Note: the PDK is modified. The flow below ran on IHP SG13G2 with a modified .lib file, in which the cells' delays, pin capacitances and power were randomly rescaled. The results are therefore not those of the original IHP SG13G2. The other PDK files (.lef, .gds, wire RC) are unchanged.

**config.mk**
```make
export PLATFORM = ihp-sg13g2
export DESIGN_NAME = parking_gate_ctrl_flat
export DESIGN_NICKNAME = d
export VERILOG_FILES = /design/src/rtl/parking_gate_ctrl_if.sv /design/src/rtl/parking_gate_ctrl.sv /design/src/flat_wrapper.sv
export SDC_FILE = /design/constraint.sdc
export NUM_CORES = 1
export LEC_CHECK = 0
export BUFFER_PORTS_ARGS = -buffer_cell sg13g2_buf_1
export CAP_MARGIN = 5
export CORE_AREA = 20 20 88 140
export DETAILED_ROUTE_END_ITERATION = 16
export DIE_AREA = 0 0 108 160
export GPL_ROUTABILITY_DRIVEN = 0
export GPL_TIMING_DRIVEN = 0
export LIB_FILES = /design/modified/sg13g2_stdcell_typ_1p20V_25C.lib
export PLACE_DENSITY_LB_ADDON = 0.08
export SYNTH_ARGS = -nofsm -noshare
export SYNTH_HDL_FRONTEND = slang
export SYNTH_SLANG_ARGS = --single-unit
export TNS_END_PERCENT = 50
```
**constraint.sdc**
```tcl
create_clock -name clock -period 5.7 [get_ports clock]
set_clock_uncertainty 0.15 [all_clocks]
set_input_delay 0.855 -clock clock [delete_from_list [all_inputs] [get_ports clock]]
set_output_delay 0.855 -clock clock [all_outputs]
set_load 0.01 [all_outputs]
```
**src/rtl/parking_gate_ctrl_if.sv**
```systemverilog
// Signal bundle between the entry sensors/keypad, the parking gate controller
// and the barrier/alarm side.
//
// Handshake: digit_valid is a valid-only strobe. The controller is always
// ready, so every cycle with digit_valid high delivers exactly one digit.
// Digits arriving while the controller is not collecting a PIN are dropped.
interface parking_gate_ctrl_if #(
    parameter int DIGIT_W = 4,
    parameter int TRIES_W = 2
);
    logic               arrival;
    logic               passed;
    logic               digit_valid;
    logic [DIGIT_W-1:0] digit;
    logic               gate_open;
    logic               block_alarm;
    logic               pin_alarm;
    logic               wrong_pin;
    logic [TRIES_W-1:0] tries;
    logic [2:0]         state_dbg;

    // Sensor/keypad side: drives the inputs, observes the outputs.
    modport master (
        output arrival, passed, digit_valid, digit,
        input  gate_open, block_alarm, pin_alarm, wrong_pin, tries, state_dbg
    );

    // Controller side.
    modport slave (
        input  arrival, passed, digit_valid, digit,
        output gate_open, block_alarm, pin_alarm, wrong_pin, tries, state_dbg
    );
endinterface

```
**src/rtl/parking_gate_ctrl.sv**
```systemverilog
// Parking gate controller: collects a multi-digit PIN from the keypad, raises
// the barrier on a match, counts wrong attempts up to a lockout, times out
// idle keying and an unused open gate, and blocks on tailgating.
// All outputs are registered; state_dbg exposes the FSM state.
module parking_gate_ctrl #(
    parameter int                           DIGIT_W   = 4,
    parameter int                           PIN_LEN   = 4,
    parameter logic [DIGIT_W*PIN_LEN-1:0]   PIN       = 16'h2024,
    parameter int                           MAX_TRIES = 3,
    parameter int                           ENTRY_TO  = 15,
    parameter int                           OPEN_TO   = 15
) (
    input  logic                 clock,
    input  logic                 reset,
    parking_gate_ctrl_if.slave   gif
);

    localparam int PIN_W   = DIGIT_W * PIN_LEN;
    localparam int CNT_W   = $clog2(PIN_LEN + 1);
    localparam int TRIES_W = $clog2(MAX_TRIES + 1);
    localparam int T_MAX   = (ENTRY_TO > OPEN_TO) ? ENTRY_TO : OPEN_TO;
    localparam int TMR_W   = $clog2(T_MAX + 1);

    localparam logic [2:0] S_IDLE      = 3'd0;
    localparam logic [2:0] S_PIN_ENTRY = 3'd1;
    localparam logic [2:0] S_GATE_OPEN = 3'd2;
    localparam logic [2:0] S_BLOCK     = 3'd3;
    localparam logic [2:0] S_LOCKOUT   = 3'd4;

    logic [2:0]         state_q, state_n;
    logic [CNT_W-1:0]   cnt_q, cnt_n;
    logic [PIN_W-1:0]   pin_buf_q, pin_buf_n;
    logic [TMR_W-1:0]   timer_q, timer_n;
    logic [TRIES_W-1:0] tries_q, tries_n;
    logic               wrong_q, wrong_n;
    logic               gate_q, block_q, lock_q;

    logic [PIN_W-1:0]   cand;
    logic               last_digit;
    logic               pin_ok;
    logic [TRIES_W-1:0] tries_inc;

    // Candidate PIN if the current digit completes the attempt.
    assign cand       = (pin_buf_q << DIGIT_W) | PIN_W'(gif.digit);
    assign last_digit = gif.digit_valid && (cnt_q == CNT_W'(PIN_LEN - 1));
    assign pin_ok     = (cand == PIN);
    // Wrong-attempt counter saturates at the lockout threshold.
    assign tries_inc  = (tries_q == TRIES_W'(MAX_TRIES)) ? tries_q : tries_q + 1'b1;

    // Next-state and datapath decisions for the gate FSM.
    always_comb begin
        state_n   = state_q;
        cnt_n     = cnt_q;
        pin_buf_n = pin_buf_q;
        timer_n   = timer_q;
        tries_n   = tries_q;
        wrong_n   = 1'b0;
        case (state_q)
            S_IDLE: begin
                if (gif.arrival) begin
                    state_n   = S_PIN_ENTRY;
                    cnt_n     = '0;
                    timer_n   = '0;
                    pin_buf_n = '0;
                end
            end
            S_PIN_ENTRY: begin
                if (!gif.arrival) begin
                    // Vehicle left: discard the partial entry, keep the try count.
                    state_n   = S_IDLE;
                    cnt_n     = '0;
                    timer_n   = '0;
                    pin_buf_n = '0;
                end else if (gif.digit_valid) begin
                    // A digit always beats a simultaneous timer expiry.
                    timer_n = '0;
                    if (last_digit) begin
                        cnt_n     = '0;
                        pin_buf_n = '0;
                        if (pin_ok) begin
                            state_n = S_GATE_OPEN;
                            tries_n = '0;
                        end else begin
                            wrong_n = 1'b1;
                            tries_n = tries_inc;
                            if (tries_inc == TRIES_W'(MAX_TRIES))
                                state_n = S_LOCKOUT;
                        end
                    end else begin
                        cnt_n     = cnt_q + 1'b1;
                        pin_buf_n = cand;
                    end
                end else if (timer_q == TMR_W'(ENTRY_TO - 1)) begin
                    // Keying stalled: treated exactly like a wrong PIN.
                    timer_n   = '0;
                    cnt_n     = '0;
                    pin_buf_n = '0;
                    wrong_n   = 1'b1;
                    tries_n   = tries_inc;
                    if (tries_inc == TRIES_W'(MAX_TRIES))
                        state_n = S_LOCKOUT;
                end else begin
                    timer_n = timer_q + 1'b1;
                end
            end
            S_GATE_OPEN: begin
                if (gif.passed) begin
                    // A second vehicle still on the entry sensor is a tailgate.
                    state_n = gif.arrival ? S_BLOCK : S_IDLE;
                    timer_n = '0;
                end else if (timer_q == TMR_W'(OPEN_TO - 1)) begin
                    state_n = S_IDLE;
                    timer_n = '0;
                end else begin
                    timer_n = timer_q + 1'b1;
                end
            end
            S_BLOCK, S_LOCKOUT: begin
                // Attendant unlock: correct PIN only, no timeout, no try counting.
                if (gif.digit_valid) begin
                    if (last_digit) begin
                        cnt_n     = '0;
                        pin_buf_n = '0;
                        if (pin_ok) begin
                            state_n = S_IDLE;
                            if (state_q == S_LOCKOUT)
                                tries_n = '0;
                        end
                    end else begin
                        cnt_n     = cnt_q + 1'b1;
                        pin_buf_n = cand;
                    end
                end
            end
            default: begin
                state_n   = S_IDLE;
                cnt_n     = '0;
                pin_buf_n = '0;
                timer_n   = '0;
            end
        endcase
    end

    // State, datapath and registered outputs; reset overrides everything.
    always_ff @(posedge clock) begin
        if (!reset) begin
            state_q   <= S_IDLE;
            cnt_q     <= '0;
            pin_buf_q <= '0;
            timer_q   <= '0;
            tries_q   <= '0;
            wrong_q   <= 1'b0;
            gate_q    <= 1'b0;
            block_q   <= 1'b0;
            lock_q    <= 1'b0;
        end else begin
            state_q   <= state_n;
            cnt_q     <= cnt_n;
            pin_buf_q <= pin_buf_n;
            timer_q   <= timer_n;
            tries_q   <= tries_n;
            wrong_q   <= wrong_n;
            gate_q    <= (state_n == S_GATE_OPEN);
            block_q   <= (state_n == S_BLOCK);
            lock_q    <= (state_n == S_LOCKOUT);
        end
    end

    assign gif.gate_open   = gate_q;
    assign gif.block_alarm = block_q;
    assign gif.pin_alarm   = lock_q;
    assign gif.wrong_pin   = wrong_q;
    assign gif.tries       = tries_q;
    assign gif.state_dbg   = state_q;

endmodule

```
**src/flat_wrapper.sv**
```systemverilog
// flat-port wrapper written by rule: the top's interface ports become plain ports
module parking_gate_ctrl_flat 
#(
    parameter int                           DIGIT_W   = 4,
    parameter int                           PIN_LEN   = 4,
    parameter logic [DIGIT_W*PIN_LEN-1:0]   PIN       = 16'h2024,
    parameter int                           MAX_TRIES = 3,
    parameter int                           ENTRY_TO  = 15,
    parameter int                           OPEN_TO   = 15
)
  (clock, reset, gif_arrival, gif_passed, gif_digit_valid, gif_digit, gif_gate_open, gif_block_alarm, gif_pin_alarm, gif_wrong_pin, gif_tries, gif_state_dbg);
  parking_gate_ctrl_if #(.DIGIT_W(DIGIT_W), .TRIES_W(2)) gif_i ();
  input  logic clock;
  input  logic reset;
  input wire logic [$bits(gif_i.arrival)-1:0] gif_arrival;
  input wire logic [$bits(gif_i.passed)-1:0] gif_passed;
  input wire logic [$bits(gif_i.digit_valid)-1:0] gif_digit_valid;
  input wire logic [$bits(gif_i.digit)-1:0] gif_digit;
  output wire logic [$bits(gif_i.gate_open)-1:0] gif_gate_open;
  output wire logic [$bits(gif_i.block_alarm)-1:0] gif_block_alarm;
  output wire logic [$bits(gif_i.pin_alarm)-1:0] gif_pin_alarm;
  output wire logic [$bits(gif_i.wrong_pin)-1:0] gif_wrong_pin;
  output wire logic [$bits(gif_i.tries)-1:0] gif_tries;
  output wire logic [$bits(gif_i.state_dbg)-1:0] gif_state_dbg;
  assign gif_i.arrival = gif_arrival;
  assign gif_i.passed = gif_passed;
  assign gif_i.digit_valid = gif_digit_valid;
  assign gif_i.digit = gif_digit;
  assign gif_gate_open = gif_i.gate_open;
  assign gif_block_alarm = gif_i.block_alarm;
  assign gif_pin_alarm = gif_i.pin_alarm;
  assign gif_wrong_pin = gif_i.wrong_pin;
  assign gif_tries = gif_i.tries;
  assign gif_state_dbg = gif_i.state_dbg;
  parking_gate_ctrl #(.DIGIT_W(DIGIT_W), .PIN_LEN(PIN_LEN), .PIN(PIN), .MAX_TRIES(MAX_TRIES), .ENTRY_TO(ENTRY_TO), .OPEN_TO(OPEN_TO)) u_core (.clock(clock), .reset(reset), .gif(gif_i));
endmodule
```
**ihp-sg13g2_excerpts/config.mk**
```make
# From ihp-sg13g2/config.mk (excerpt)
# The design's config.mk overrides what is set with ?=.
export DONT_USE_CELLS += \
sg13g2_lgcp_1 \
sg13g2_sighold \
sg13g2_slgcp_1 \
sg13g2_dfrbp_2
export IO_PLACER_V ?= Metal2
export IO_PLACER_H ?= Metal3
export CORE_MARGIN ?= 17.5
export PLACE_DENSITY ?= 0.65
export MIN_ROUTING_LAYER    ?= Metal2
export MAX_ROUTING_LAYER    ?= Metal5
```
**ihp-sg13g2_excerpts/tech.lef**
```lef
# From ihp-sg13g2/lef/sg13g2_tech.lef (excerpt)
LAYER Metal1
  TYPE ROUTING ;
  DIRECTION HORIZONTAL ;
  PITCH 0.42 ;
  WIDTH 0.16 ;
END Metal1
LAYER Metal2
  TYPE ROUTING ;
  DIRECTION VERTICAL ;
  PITCH 0.48 ;
  WIDTH 0.20 ;
END Metal2
LAYER Metal3
  TYPE ROUTING ;
  DIRECTION HORIZONTAL ;
  PITCH 0.42 ;
  WIDTH 0.20 ;
END Metal3
LAYER Metal4
  TYPE ROUTING ;
  DIRECTION VERTICAL ;
  PITCH 0.48 ;
  WIDTH 0.20 ;
END Metal4
LAYER Metal5
  TYPE ROUTING ;
  DIRECTION HORIZONTAL ;
  PITCH 0.42 ;
  WIDTH 0.20 ;
END Metal5
# From ihp-sg13g2/lef/sg13g2_stdcell.lef (excerpt)
SITE CoreSite
  CLASS CORE ;
  SIZE 0.48 BY 3.78 ;
END CoreSite
```
**ihp-sg13g2_excerpts/setRC.tcl**
```tcl
# From ihp-sg13g2/setRC.tcl (excerpt)
# Resistance in kohm and capacitance in pF, per um of wire. Final timing uses extracted values instead.
set_layer_rc -layer Metal2 -resistance 2.53519E-03 -capacitance 1.69121E-04
set_layer_rc -layer Metal3 -resistance 1.54329E-03 -capacitance 1.82832E-04
set_layer_rc -layer Metal4 -resistance 6.31424E-04 -capacitance 1.66454E-04
set_layer_rc -layer Metal5 -resistance 6.84051E-04 -capacitance 8.57431E-05
set_wire_rc -signal -resistance 2.07259E-03 -capacitance 1.73072E-04
set_wire_rc -clock -resistance 2.48603E-03 -capacitance 1.44812E-04
```
**ihp-sg13g2_excerpts/modified/cells.lib**
```liberty
/* modified .lib: these are not the original PDK's values */
/* Excerpt of the modified library that the flow read. Cells: for some kinds of gate, the type with
   the most total area after synthesis of run 1. Some cells of the worst setup path after synthesis
   of run 1 are included. Some of that path's arcs have their delay table, with only the index
   points near the path's slews and loads. The other tables are samples, cut to their first index
   points. Everything else is left out. */
/* /design/modified/sg13g2_stdcell_typ_1p20V_25C.lib (modified) */
library (sg13g2_stdcell_typ_1p20V_25C) {
  delay_model : table_lookup;
  capacitive_load_unit (1,pf);
  leakage_power_unit : "1pW";
  time_unit : "1ns";
  voltage_unit : "1V";
  nom_voltage : 1.2;
  power_lut_template (POWER_7x7ds1) {
    variable_1 : input_transition_time;
    variable_2 : total_output_net_capacitance;
  }
  lu_table_template (TIMING_DELAY_7x7ds1) {
    variable_1 : input_net_transition;
    variable_2 : total_output_net_capacitance;
  }
  power_lut_template (passive_POWER_7x1ds1) {
    variable_1 : input_transition_time;
  }
  cell (sg13g2_a21oi_1) {
    area : 9.072;
    cell_leakage_power : 92.7264;
    pin (Y) {
      direction : "output";
      function : "!((A1*A2)+B1)";
      timing () {
        related_pin : "A2";
        timing_sense : negative_unate;
        timing_type : combinational;
        cell_rise (TIMING_DELAY_7x7ds1) {
          index_1 ("0.0186, 0.0966");
          index_2 ("0.001, 0.0234, 0.039");
          values ( \
            "0.079671, 0.270354, 0.401357", \
            "0.120531, 0.318474, 0.449681" \
          );
        }
      }
    }
    pin (A1) {
      direction : "input";
      capacitance : 0.00388796;
    }
    pin (A2) {
      direction : "input";
      capacitance : 0.00393384;
    }
    pin (B1) {
      direction : "input";
      capacitance : 0.00371299;
    }
  }
  cell (sg13g2_and2_1) {
    area : 9.072;
    cell_leakage_power : 70.1811;
    pin (X) {
      direction : "output";
      function : "(A*B)";
      timing () {
        related_pin : "A";
        timing_sense : positive_unate;
        timing_type : combinational;
        cell_rise (TIMING_DELAY_7x7ds1) {
          index_1 ("0.0186, 0.0966, 0.174");
          index_2 ("0.001, 0.0234");
          values ( \
            "0.117347, 0.239095", \
            "0.174322, 0.297794", \
            "0.211711, 0.336645" \
          );
        }
      }
    }
    pin (A) {
      direction : "input";
      capacitance : 0.00264426;
    }
    pin (B) {
      direction : "input";
      capacitance : 0.00263756;
    }
  }
  cell (sg13g2_buf_8) {
    area : 23.5872;
    cell_leakage_power : 540.298;
    pin (X) {
      direction : "output";
      function : "A";
      timing () {
        related_pin : "A";
        timing_sense : positive_unate;
        timing_type : combinational;
        cell_fall (TIMING_DELAY_7x7ds1) {
          index_1 ("0.0186, 0.0966");
          index_2 ("0.001, 0.1872, 0.312");
          values ( \
            "0.0970828, 0.198019, 0.253025", \
            "0.154305, 0.257105, 0.312203" \
          );
        }
      }
    }
    pin (A) {
      direction : "input";
      capacitance : 0.0116495;
    }
  }
  cell (sg13g2_dfrbpq_1) {
    area : 48.9888;
    cell_leakage_power : 280.784;
    pin (Q) {
      direction : "output";
      function : "IQ";
      timing () {
        related_pin : "CLK";
        timing_sense : non_unate;
        timing_type : rising_edge;
        cell_rise (TIMING_DELAY_7x7ds1) {
          index_1 ("0.0186, 0.0966, 0.174");
          index_2 ("0.001, 0.0234, 0.039");
          values ( \
            "0.198516, 0.281376, 0.336387", \
            "0.246231, 0.329822, 0.38498", \
            "0.278831, 0.362268, 0.417412" \
          );
        }
      }
    }
    pin (CLK) {
      direction : "input";
      capacitance : 0.00404373;
      internal_power () {
        rise_power (passive_POWER_7x1ds1) {
          index_1 ("0.0186, 0.0966");
          values ( \
            "0.00806416, 0.00778216" \
          );
        }
      }
    }
    pin (D) {
      direction : "input";
      capacitance : 0.00207265;
    }
    pin (RESET_B) {
      direction : "input";
      capacitance : 0.00742652;
    }
    ff (IQ,IQN) {
      clear : "RESET_B'";
      clocked_on : "CLK";
      next_state : "D";
    }
  }
  cell (sg13g2_inv_1) {
    area : 5.4432;
    cell_leakage_power : 39.692;
    pin (Y) {
      direction : "output";
      function : "!(A)";
      timing () {
        related_pin : "A";
        timing_sense : negative_unate;
        timing_type : combinational;
        cell_rise (TIMING_DELAY_7x7ds1) {
          index_1 ("0.0186, 0.0966, 0.174");
          index_2 ("0.001, 0.0234");
          values ( \
            "0.0289962, 0.119705", \
            "0.0561651, 0.179604", \
            "0.0697376, 0.227052" \
          );
        }
      }
    }
    pin (A) {
      direction : "input";
      capacitance : 0.00332624;
    }
  }
  cell (sg13g2_mux2_1) {
    area : 18.144;
    cell_leakage_power : 128.096;
    pin (X) {
      direction : "output";
      function : "(!S*A0)+(S*A1)";
      timing () {
        related_pin : "A0";
        timing_sense : positive_unate;
        timing_type : combinational;
        cell_rise (TIMING_DELAY_7x7ds1) {
          index_1 ("0.0186, 0.0966");
          index_2 ("0.001, 0.0234");
          values ( \
            "0.109645, 0.207655", \
            "0.158932, 0.257404" \
          );
        }
      }
    }
    pin (A0) {
      direction : "input";
      capacitance : 0.00266933;
    }
    pin (A1) {
      direction : "input";
      capacitance : 0.00276923;
    }
    pin (S) {
      direction : "input";
      capacitance : 0.0048483;
    }
  }
  cell (sg13g2_nand2_1) {
    area : 7.2576;
    cell_leakage_power : 48.7474;
    pin (Y) {
      direction : "output";
      function : "!(A*B)";
      timing () {
        related_pin : "A";
        timing_sense : negative_unate;
        timing_type : combinational;
        cell_rise (TIMING_DELAY_7x7ds1) {
          index_1 ("0.0186, 0.0966");
          index_2 ("0.001, 0.0234");
          values ( \
            "0.034077, 0.13029", \
            "0.0655584, 0.194269" \
          );
        }
      }
      internal_power () {
        related_pin : "B";
        rise_power (POWER_7x7ds1) {
          index_1 ("0.0186, 0.0966, 0.174");
          index_2 ("0.001, 0.0234, 0.039");
          values ( \
            "0.00143861, 0.00154742, 0.00152922", \
            "0.00132611, 0.00144703, 0.00145086", \
            "0.0014119, 0.00140155, 0.00142892" \
          );
        }
      }
    }
    pin (A) {
      direction : "input";
      capacitance : 0.00285707;
    }
    pin (B) {
      direction : "input";
      capacitance : 0.00294834;
    }
  }
  cell (sg13g2_nor2_1) {
    area : 7.2576;
    cell_leakage_power : 51.4126;
    pin (Y) {
      direction : "output";
      function : "!(A+B)";
    }
    pin (A) {
      direction : "input";
      capacitance : 0.00304068;
    }
    pin (B) {
      direction : "input";
      capacitance : 0.00291906;
    }
  }
  cell (sg13g2_nor2b_1) {
    area : 9.072;
    pin (Y) {
      direction : "output";
      function : "!(A+!B_N)";
      timing () {
        related_pin : "B_N";
        timing_sense : positive_unate;
        timing_type : combinational;
        cell_rise (TIMING_DELAY_7x7ds1) {
          index_1 ("0.0186, 0.0966, 0.174");
          index_2 ("0.001, 0.0234");
          values ( \
            "0.0833931, 0.235711", \
            "0.122298, 0.274903", \
            "0.147307, 0.300122" \
          );
        }
      }
    }
    pin (A) {
      direction : "input";
      capacitance : 0.00292348;
    }
    pin (B_N) {
      direction : "input";
      capacitance : 0.00226593;
    }
  }
  cell (sg13g2_o21ai_1) {
    area : 9.072;
    cell_leakage_power : 79.7832;
    pin (Y) {
      direction : "output";
      function : "!((A1+A2)*B1)";
      timing () {
        related_pin : "A1";
        timing_sense : negative_unate;
        timing_type : combinational;
        cell_rise (TIMING_DELAY_7x7ds1) {
          index_1 ("0.0186, 0.0966");
          index_2 ("0.001, 0.0234, 0.039");
          values ( \
            "0.106278, 0.355567, 0.526265", \
            "0.151604, 0.407091, 0.578238" \
          );
        }
      }
      internal_power () {
        related_pin : "B1";
        rise_power (POWER_7x7ds1) {
          index_1 ("0.0186, 0.0966");
          index_2 ("0.001, 0.0234, 0.039");
          values ( \
            "0.0019678, 0.00256453, 0.00255567", \
            "0.00178959, 0.00229028, 0.00233556" \
          );
        }
      }
    }
    pin (A1) {
      direction : "input";
      capacitance : 0.00441673;
    }
    pin (A2) {
      direction : "input";
      capacitance : 0.00437619;
    }
    pin (B1) {
      direction : "input";
      capacitance : 0.00420462;
    }
  }
  cell (sg13g2_or2_1) {
    area : 9.072;
    cell_leakage_power : 91.916;
    pin (X) {
      direction : "output";
      function : "(A+B)";
    }
    pin (A) {
      direction : "input";
      capacitance : 0.00246875;
    }
    pin (B) {
      direction : "input";
      capacitance : 0.00229712;
    }
  }
  cell (sg13g2_or3_2) {
    area : 14.5152;
    pin (X) {
      direction : "output";
      function : "(A+B+C)";
      timing () {
        related_pin : "A";
        timing_sense : positive_unate;
        timing_type : combinational;
        cell_fall (TIMING_DELAY_7x7ds1) {
          index_1 ("0.0186, 0.0966, 0.174");
          index_2 ("0.001, 0.0468");
          values ( \
            "0.190503, 0.293921", \
            "0.221597, 0.325688", \
            "0.244767, 0.349239" \
          );
        }
      }
    }
    pin (A) {
      direction : "input";
      capacitance : 0.00258569;
    }
    pin (B) {
      direction : "input";
      capacitance : 0.00252154;
    }
    pin (C) {
      direction : "input";
      capacitance : 0.00239671;
    }
  }
  cell (sg13g2_tiehi) {
    area : 7.2576;
    cell_leakage_power : 24.3878;
    pin (L_HI) {
      direction : "output";
      function : "1";
    }
  }
  cell (sg13g2_xnor2_1) {
    area : 14.5152;
    cell_leakage_power : 148.023;
    pin (Y) {
      direction : "output";
      function : "!(A^B)";
      timing () {
        related_pin : "A";
        timing_sense : non_unate;
        timing_type : combinational;
        cell_rise (TIMING_DELAY_7x7ds1) {
          index_1 ("0.0186, 0.0966, 0.174");
          index_2 ("0.001, 0.0234, 0.039");
          values ( \
            "0.0854019, 0.292672, 0.433865", \
            "0.128642, 0.343175, 0.48494", \
            "0.155504, 0.386796, 0.529786" \
          );
        }
      }
    }
    pin (A) {
      direction : "input";
      capacitance : 0.00685858;
    }
    pin (B) {
      direction : "input";
      capacitance : 0.00620774;
    }
  }
}
```
# results with the modified .lib
==> Word level (Yosys, flattened, before mapping) <==
Index checks and enable logic that the tools add are counted.
{ "op_classes": {"eq_ne": 21, "n_mux": 49, "n_reduce_logical": 8, "add_sub_neg": 3, "bitwise": 3} }
{ "op_table": {"columns": ["op", "count"], "rows": [
  ["12-bit two-way mux", 6],
  ["3-bit two-way mux", 18],
  ["12-bit case mux with 4 select lines", 1],
  ["3-bit case mux with 4 select lines", 2],
  ["2-bit two-way mux", 11],
  ["4-bit two-way mux", 5],
  ["16-bit by 14-bit equality test with 1-bit output, second input constant", 1],
  ["16-bit by 4-bit OR with 16-bit output", 1],
  ["4-bit case mux with 4 select lines", 1],
  ["3-bit by 2-bit equality test with 1-bit output, second input constant", 5],
  ["8-bit AND reduction", 1],
  ["3-bit equality test, second input constant", 2],
  ["2-bit by 1-bit != test with 1-bit output, second input constant", 3],
  ["2-bit != test, second input constant", 3],
  ["3-bit by 2-bit != test with 1-bit output, second input constant", 2],
  ["4-bit by 1-bit adder with 4-bit output, second input constant", 1],
  ["2-bit equality test, second input constant", 2],
  ["4-bit equality test, second input constant", 1],
  ["1-bit two-way mux", 4],
  ["4-bit by 3-bit != test with 1-bit output, second input constant", 1],
  ["2-bit case mux with 2 select lines", 1],
  ["4-bit AND reduction", 1],
  ["3-bit by 1-bit adder with 3-bit output, second input constant", 1],
  ["3-bit by 1-bit equality test with 1-bit output, second input constant", 1],
  ["8 further kinds", 9]
]} }
{ "totals": {"out_inout_bits": 9, "wordCells": 93, "reg_bits": 28, "in_bits": 9} }

==> Longest topological paths before layout <==
Gate-level depths: netlist of run 1.
{ "logic_depth": {"depth_word": 10, "depth_mapped": 8, "depth_no_buf": 6} }

==> Least setup slack after synthesis of run 1 <==
Ideal clock, no wire load.
{ "synth_timing": {"path_kind": "input to register", "start": "input port gif_arrival", "end": "register u_core.cnt_q[1]", "cell_stages": 7, "setup_slack_ns": 3.480, "t_required_ns": 5.377, "arrival_time_ns": 1.897, "path_cell_list": "nor2b_1 -> nor3_1 -> or3_2 -> or2_2 -> buf_8 -> or4_2 -> a21oi_1"} }
{ "synth_via": {"elab_chain_len": 2} }
{ "synth_lines": {"columns": ["item", "line_no", "source"], "rows": [
  ["start, declared", "flat_wrapper.sv:15", "input wire logic [$bits(gif_i.arrival)-1:0] gif_arrival;"],
  ["4-bit by 3-bit != test with 1-bit output (no line) (tied with other cells)", null, null],
  ["4-bit AND reduction (no line) or 3-bit case mux with 4 select lines (tied branches)", null, null],
  ["end signal, assigned", "parking_gate_ctrl.sv:158", "cnt_q <= cnt_n;"],
  ["end, declared", "parking_gate_ctrl.sv:31", "logic [CNT_W-1:0] cnt_q, cnt_n;"]
]} }
Several ways; a longest one is shown, not always the timed one.
A chain may end at the register's enable or synchronous reset.

==> Worst setup path in the final report of run 1 <==
{ "layout_timing": {"start": "input port gif_digit_valid", "end": "register u_core.pin_buf_q[9]"} }
{ "layout_via": {"elab_chain_len": 5} }
{ "layout_lines": {"columns": ["item", "line_no", "source"], "rows": [
  ["start, declared", "flat_wrapper.sv:17", "input wire logic [$bits(gif_i.digit_valid)-1:0] gif_digit_valid;"],
  ["1-bit logical AND", "parking_gate_ctrl.sv:45", "assign last_digit = gif.digit_valid && (cnt_q == CNT_W'(PIN_LEN - 1));"],
  ["12-bit two-way mux", "parking_gate_ctrl.sv:77, parking_gate_ctrl.sv:121", null],
  ["12-bit two-way mux", "parking_gate_ctrl.sv:74", "end else if (gif.digit_valid) begin"],
  ["12-bit two-way mux", "parking_gate_ctrl.sv:68", "if (!gif.arrival) begin"],
  ["12-bit case mux with 4 select lines", "parking_gate_ctrl.sv:58", "case (state_q)"],
  ["end signal, assigned", "parking_gate_ctrl.sv:159", "pin_buf_q <= pin_buf_n;"],
  ["end, declared", "parking_gate_ctrl.sv:32", "logic [PIN_W-1:0] pin_buf_q, pin_buf_n;"]
]} }
Several ways; a longest one is shown, not always the timed one. The select of a mux whose other input is x is not followed.

==> Cells and area after synthesis of run 1, for the excerpt's cell types <==
{ "synth_cell_usage": {"columns": ["cell", "count", "area_um2"], "rows": [
  ["dfrbpq_1", 27, 1322.7],
  ["o21ai_1", 19, 172.4],
  ["nand2_1", 18, 130.6],
  ["inv_1", 22, 119.8],
  ["nor2_1", 15, 108.9],
  ["a21oi_1", 10, 90.7],
  ["buf_8", 2, 47.2],
  ["nor2b_1", 5, 45.4],
  ["and2_1", 4, 36.3],
  ["xnor2_1", 2, 29.0],
  ["or2_1", 3, 27.2],
  ["mux2_1", 1, 18.1],
  ["or3_2", 1, 14.5],
  ["tiehi", 1, 7.3],
  ["types not in the excerpt (22)", 44, 517.0],
  ["total", 174, 2687.0]
]} }

==> Slew, load and delay along the worst setup path after synthesis of run 1 <==
Ideal clock, no wire load.
{ "synth_launch": {"path_kind": "input to register", "port_arrival_ns": 0.8550} }
{ "synth_path_arcs": {"columns": ["cell", "arc", "edges", "input_transition_ns", "output_load_pF", "cell_delay_ns", "out_arrival_ns"], "rows": [
  ["nor2b_1", "B_N to Y", "rise to rise", 0.0000, 0.0030, 0.0876, 0.9426],
  ["nor3_1", "C to Y", "rise to fall", 0.0690, 0.0026, 0.0506, 0.9931],
  ["or3_2", "A to X", "fall to fall", 0.0663, 0.0109, 0.2320, 1.2252],
  ["or2_2", "B to X", "fall to fall", 0.0608, 0.0114, 0.1719, 1.3970],
  ["buf_8", "A to X", "fall to fall", 0.0524, 0.0191, 0.1318, 1.5288],
  ["or4_2", "C to X", "fall to fall", 0.0368, 0.0039, 0.2557, 1.7846],
  ["a21oi_1", "A2 to Y", "fall to rise", 0.0635, 0.0021, 0.1124, 1.8970]
]} }
{ "synth_capture": {"arrival_time_ns": 1.8970, "t_required_ns": 5.3769, "setup_slack_ns": 3.4799} }

# results with the modified .lib
==> results of run 1 <==
[per-layer routing]
| layer | vias to the layer above | part of all wire, % |
|---|---|---|
| Metal5 | - | 0 |
| Metal4 | 0 | 3.0 |
| Metal3 | 32 | 35 |
| Metal2 | 543 | 62 |
| Metal1 | 683 | - |
[cell type report]
cell class                 instances  area (sq um)  share of cell area [%]
inverter                          22           120                    3.83
tie                               27           196                    6.27
timing repair buffer              23           167                    5.34
clock buffer                       6          81.6                    2.61
multi-input combinational        119          1160                    37.1
buffer                             5          78.0                    2.50
sequential                        27          1320                    42.3
[placed cells by master, fill, tap and decap left out, types with 2 or more instances in the layout]
cell type and count:
dfrbpq_1 27, nor3_1 8, nand2b_1 3, nor4_2 2, tiehi 27, buf_1 24, nor2b_1 5, a22oi_1 4
and2_2 2, a21o_1 4, o21ai_1 19, and2_1 4, buf_4 6, xor2_1 2, nor2_1 15, nor2b_2 2
buf_2 2, nor4_1 3, or2_1 3, nand4_1 2, xnor2_1 2, buf_8 2, a21oi_1 10, inv_1 22
nand2_1 18
[how the worst max path moves through the flow]
| stage | end | slack (ps) | depth (start not counted) |
|---|---|---|---|
| after floorplan | u_core.cnt_q[1] | 3480 | 7 |
| after global placement | u_core.pin_buf_q[8] | 2910 | 7 |
| after detailed placement | u_core.pin_buf_q[10] | 2490 | 11 |
| after CTS | u_core.pin_buf_q[9] | 2860 | 9 |
| after global routing | u_core.pin_buf_q[9] | 2670 | 9 |
| final | u_core.pin_buf_q[9] | 2850 | 9 |
[sequential cells by signal (all words and copies together), names as in the netlist]
signal,cells
u_core.gif.block_alarm,1
u_core.cnt_q,3
u_core.pin_buf_q,12
u_core.timer_q,4
u_core.gif.state_dbg,2
u_core.gif.wrong_pin,1
u_core.gif.tries,2
u_core.gif.gate_open,1
u_core.gif.pin_alarm,1
[worst max-delay path, cell delays in order]
cell	delay, ps
buf_1	120
buf_1	300
a21o_1	250
a22oi_1	230
nor4_2	290
buf_2	240
buf_1	270
nand2_1	190
o21ai_1	100
[power groups by stage]
stage          Combinational (W)  Sequential, W  Clock (W)
3_5_place_dp           0.0000219       0.000192          0
2_1_floorplan          0.0000153       0.000191          0
5_1_grt                0.0000250       0.000186   0.000104
4_1_cts                0.0000221       0.000186  0.0000965
3_3_place_gp           0.0000209       0.000192          0
6_report               0.0000222       0.000187  0.0000918
[cell families after synthesis]
logic type	after synthesis
and+or+nand+nor	76
AOI/OAI and AO/OA	38
DFF	27
buffers and inverters	27
xor gates and xnor gates	4
muxes	1
other	1
[synthesized netlist by cell type, drive strengths merged, types with 2 or more instances]
master	count
xor2	2
nand2b	3
inv	22
dfrbpq	27
a21oi	10
nor2	15
or4	2
nor3	9
nand4	2
nor2b	7
a21o	4
and2	6
buf	5
nor4	5
a22oi	4
or2	4
o21ai	19
xnor2	2
nand2	19
[metrics by stage]
| step | cell area [sq um] | util (%) | total power, W | setup WS [ps] | hold WS (ps) |
|---|---|---|---|---|---|
| after floorplan | 2880 | - | 0.000207 | 3480 | 185 |
| after global placement | 3000 | 37.8 | 0.000212 | 2910 | 204 |
| after detailed placement | 3040 | 38.4 | 0.000214 | 2490 | 221 |
| after CTS | 3120 | 39.4 | 0.000305 | 2860 | 258 |
| after global routing | 3120 | 39.4 | 0.000316 | 2670 | 294 |
| final | 3120 | 39.4 | 0.000301 | 2850 | 249 |
==> flow_summary_export.csv, run 1 <==
group,metric,value,unit
run_status,status,"complete, no violations",
yosys,synth_cells,174,
critical_path,arrival,2850,ps
final_layout,drive_above_1_share,9.17,%
global_routing,globalRouteOverflowTotal,0,
sta,tns,0,ps
critical_path,end_kind,"register",
critical_path,r2r-end,"u_core.pin_buf_q[9]",
final_layout,layout.nets,239,
final_layout,layoutNonFillerInstCount,229,
place,hpwl,4000,um
global_routing,grt_first_pass_wirelength,8160,um
critical_path,crit_required,5700,ps
die,core,7930,sq um
yosys,yosys.area.top_type,"dfrbpq_1",
clock_network,cts-hold-fix-buffers,0,
die,num_tap_cells,0,
pwr,clkPwrFrac,30.5,%
clock_network,clockRootBuffer,"buf_4",
yosys,synth-seq-cells,27,
die,io_pins,18,
sta,finalCritPeriodShare,49.9,%
detailed_routing,dr_wl_metal3,1690,um
die,die_h,160,um
detailed_routing,wl,4840,um
global_routing,grt_use_metal3,5.16,%
critical_path,criticalPathCategory,"input pin to register",
yosys,synthTopCellsByArea,"dfrbpq_1, o21ai_1, nand2_1",
die,rows,31,
clock_network,ctsResizeCount,0,
pwr,p_sw,0.0000650,W
pwr,p_int,0.000236,W
yosys,synth_top_area_share,49.2,%
sta,tightest_slew,394,ps
global_routing,grt_use_total,4.29,%
clock_network,postCtsSetupRepairBufs,0,
sta,period_minus_slack,2850,ps
clock_network,clk_latency,340,ps
worst_hold_path,worstHoldStart,"u_core.cnt_q[2]",
detailed_routing,drtPass1Iterations,4,
worst_hold_path,hold_depth,2,
detailed_routing,antenna_left,0,
yosys,synthXorXnorAreaFrac,2.16,%
yosys,ys_seq_area_share,49.2,%
global_routing,use_metal2,13.2,%
clock_network,cts_tree,"built",
sta,drv_fanout,0,
critical_path,cp-start-kind,"input pin",
yosys,yosys.area_share.simple,26.5,%
yosys,synth_warnings,1,
detailed_routing,drcViolationCount,0,
global_routing,antenna_found_initial,0,
global_routing,gr-max-usage-layer,"Metal2",
yosys,synth_area,2690,sq um
worst_hold_path,worstHoldPathType,"register to register",
pwr,ir_drop,623,uV
pwr,power_density,96.3,nW/um^2
pwr,switching_share,21.6,%
final_layout,synthToLayoutAreaGrowth,16.3,%
place,place_inst,223,
die,die_w,108,um
clock_network,cts_made_buffers,5,
yosys,synth_comb_area_leader,"simple AND/OR/NAND/NOR gates",
die,die_area,17300,sq um
sta,finalSetupViolations,0,
detailed_routing,vias,1258,
yosys,synth_compound_area_share,13.8,%
worst_hold_path,hold_end,"u_core.cnt_q[2]",
critical_path,critPathLaunch,"gif_digit_valid",
clock_network,cts_buffer_depth,2,
sta,drv_slew,0,
critical_path,r2r_start,"u_core.gif.state_dbg[1]",
place,port_buffers,17,
sta,hold_violations,0,
detailed_routing,drtIter0Drc,53,
critical_path,worstRegToRegCells,9,
pwr,leakage,134,nW
clock_network,h-tree-depth,2,
detailed_routing,wire_per_inst,21.2,um
yosys,synthFlopType,"dfrbpq_1",
final_layout,diodes,0,
clock_network,clk_pin_slew_worst_paths,90,ps
job,drv_cap,0,
detailed_routing,metal4WireLength,146,um
sta,relSlewSlack,84.3,%
final_layout,fillerInstances,541,
critical_path,regToRegSetupSlack,3010,ps
global_routing,grt_pass1_vias,1255,
sta,fmax,351,MHz
global_routing,grt_max_degree,9,
pwr,p_seq_share,62.1,%
pwr,power_frac_comb,7.4,%
yosys,synth.distinct_cells,36,
yosys,syn_area_per_cell,15.4,sq um
global_routing,grtUsagemetal4,0,%
die,initial_core_util,33.9,%
detailed_routing,metal2_length,3010,um
critical_path,path_max_fanout,8,
sta,rsz0062_at_grt,"no",
clock_network,clock_sinks,27,
yosys,synthMuxAreaShare,0.675,%
detailed_routing,viasPerCell,5.49,
No activity file was read; power rests on OpenSTA's default activity.
==> run 2, diff against run 1 <==
Settings changed: ABC_AREA set to 1, CORE_AREA 20 20 88 140 to 20 20 94 151, DIE_AREA 0 0 108 160 to 0 0 114 171.
Clock period 5.7 ns to 2.5 ns, I/O delays scaled along.
# results with the modified .lib
==> run 2 against run 1 <==
Compared with the run above:
- combinational power is 150% higher
- largest power group unchanged
- sequential share of layout area is 6.4 points lower
- sequential power is 130% higher
- count of clock-buffer cells in the layout stayed put
- synthesized cell count is 56% higher
- first-iteration DRC count is 1.9% lower
==> flow_summary_export.csv, run 2 <==
group,metric,value,unit
sta,relSlewSlack,85.4,%
die,die_w,114,um
yosys,synthMuxAreaShare,0,%
yosys,synth_top_area_share,41.3,%
yosys,yosys-top-cells-count,"nor2_1, nand2_1, inv_1",
run_status,status,"complete, no violations",
global_routing,grt_pass1_vias,1608,
detailed_routing,viasPerCell,4.98,
sta,finalSetupViolations,0,
global_routing,antenna_found_initial,0,
final_layout,regMostFlops,"u_core.pin_buf_q",
yosys,ys_seq_area_share,41.3,%
yosys,synth_warnings,1,
critical_path,worstRegToRegCells,12,
final_layout,final_cell_mix,"nor2_1, nand2_1, inv_1, buf_1, tiehi",
sta,drv_slew,0,
worst_hold_path,hold_depth,3,
sta,drv_fanout,0,
clock_network,clk_pin_slew_worst_paths,90,ps
final_layout,reg.largest.list,"u_core.pin_buf_q: 12 flops, u_core.timer_q: 4 flops, u_core.cnt_q: 3 flops",
sta,finalCritPeriodShare,90.3,%
detailed_routing,vias,1642,
yosys,synth.distinct_cells,23,
die,die_area,19500,sq um
yosys,synthTopCellsByArea,"dfrbpq_1, nor2_1, nand2_1",
place,place_area,3560,sq um
pwr,ir_drop,3070,uV
sta,tightest_slew,367,ps
yosys,synth-seq-cells,27,
pwr,leakage,149,nW
detailed_routing,drtIter0Drc,52,
yosys,synthXorXnorAreaFrac,1.81,%
die,num_tap_cells,0,
detailed_routing,wl,6370,um
final_layout,largest_register_ffs,12,
yosys,synth_compound_area_share,2.43,%
die,rows,33,
clock_network,clockRootBuffer,"buf_4",
worst_hold_path,worstHoldPathType,"input pin to register",
yosys,syn_area_per_cell,11.8,sq um
die,initial_core_util,35.0,%
detailed_routing,wire_per_inst,19.3,um
die,io_pins,18,
final_layout,fillerInstances,664,
yosys,yosys.area.top_type,"dfrbpq_1",
critical_path,crit_required,2550,ps
detailed_routing,drcViolationCount,0,
critical_path,path_max_fanout,8,
clock_network,cts_tree,"built",
clock_network,cts_buffer_depth,2,
final_layout,layout_commonest_cell,"nor2_1",
die,core,9160,sq um
clock_network,clk_latency,350,ps
place,port_buffers,17,
sta,rsz0062_at_grt,"no",
final_layout,diodes,0,
yosys,synth.most_common_cell,"nor2_1",
place,hpwl,5300,um
global_routing,grt_max_degree,9,
final_layout,fin_area,3690,sq um
critical_path,end_kind,"register",
global_routing,globalRouteOverflowTotal,0,
clock_network,cts-hold-fix-buffers,0,
global_routing,grt_use_total,4.83,%
sta,period_minus_slack,2260,ps
global_routing,grt_first_pass_wirelength,10100,um
final_layout,drive_above_1_share,6.06,%
yosys,synth_comb_area_leader,"simple AND/OR/NAND/NOR gates",
yosys,synth_area,3210,sq um
yosys,yosys.area_share.simple,47.0,%
die,die_h,171,um
critical_path,cp-start-kind,"register",
clock_network,cts_made_buffers,5,
final_layout,layout.nets,340,
detailed_routing,drtPass1Iterations,7,
critical_path,arrival,2300,ps
pwr,power_density,189,nW/um^2
sta,hold_violations,0,
critical_path,criticalPathCategory,"register to register",
job,drv_cap,0,
clock_network,h-tree-depth,2,
detailed_routing,antenna_left,0,
yosys,synth_cells,271,
final_layout,synthToLayoutAreaGrowth,14.9,%
sta,hold_slack,111,ps
sta,fmax,443,MHz
yosys,synthFlopType,"dfrbpq_1",
clock_network,clock_sinks,27,
==> run 2: cell count changes after synthesis, sizes merged, moves of 3 or more <==
cell and delta:
inv +9, a21oi -6, o21ai -18, a21o -4, nand2 +14, nor4 -4, nor2 +104, nor2b +9
and2 -6, nor3 +9, or2 -3
==> run 2: metrics by stage <==
step	std cells	total power [W]	util (%)	TNS (ps)	setup slack, ps
2_1_floorplan	297	0.000471	-	0	668
3_3_place_gp	314	0.000488	38.4	0	138
3_5_place_dp	320	0.000491	38.9	-396	-61.4
4_1_cts	328	0.000708	39.9	0	17.6
5_1_grt	330	0.000735	40.2	0	12.0
6_report	330	0.000697	40.2	0	243
==> run 2: kinds of logic (layout without fill, tap and decap cells) <==
family | Yosys count | after routing
xor+xnor | 4 | 4
other cells | 1 | 27
buf+inv | 38 | 71
compound gates | 8 | 8
flops | 27 | 27
simple gates | 193 | 193
==> run 2: what timing repair did <==
| item | in CTS | in global routing |
|---|---|---|
| gates cloned | 0 | 0 |
| setup buffers | 2 | 2 |
| endpoints found under the setup margin | 8 | 9 |
| gates resized for setup | 0 | 4 |
==> run 2: area by class of cell <==
class                   count  area (sq um)  share of cell area (%)
plain buffers               7          56.2                    1.53
clock buffers               6          81.6                    2.22
repair buffers             27           200                    5.42
inverters                  31           176                    4.78
flip-flops and latches     27          1320                    35.9
multi-input cells         205          1650                    44.8
tie cells                  27           196                    5.32
==> run 2: metal layers <==
layer | global-route usage, % | wire length, um | vias to the layer above
Metal1 | - | - | 933
Metal4 | 0.270 | 215 | 4
Metal5 | 0 | 5 | -
Metal2 | 13.7 | 3820 | 677
Metal3 | 6.25 | 2320 | 28
==> run 2: final timing paths <==
kind / startpoint / to / slack (ps)
hold / removal: reset / u_core.gif.tries[1] / 110
setup reg to reg: u_core.gif.pin_alarm / u_core.pin_buf_q[7] / 240
setup / recovery: u_core.gif.pin_alarm / u_core.pin_buf_q[7] / 240
hold reg to reg: u_core.gif.tries[0] / u_core.gif.tries[0] / 290
==> run 2: critical path: stages (launching register included) <==
cell and delay, ps:
dfrbpq_2 320, inv_1 130, nor3_2 80, nor2_1 200, nor2_1 120, nor3_2 110, nand2b_2 230, inv_2 150
buf_2 200, buf_2 230, nor2_1 70, nor2_1 70, nor2_1 50
==> run 2: where the power goes <==
group	internal, W	total [W]	switching [W]
clock network	0.0000957	0.000216	0.000120
logic	0.0000160	0.0000550	0.0000390
registers	0.000423	0.000426	0.00000309
total	0.000535	0.000697	0.000162
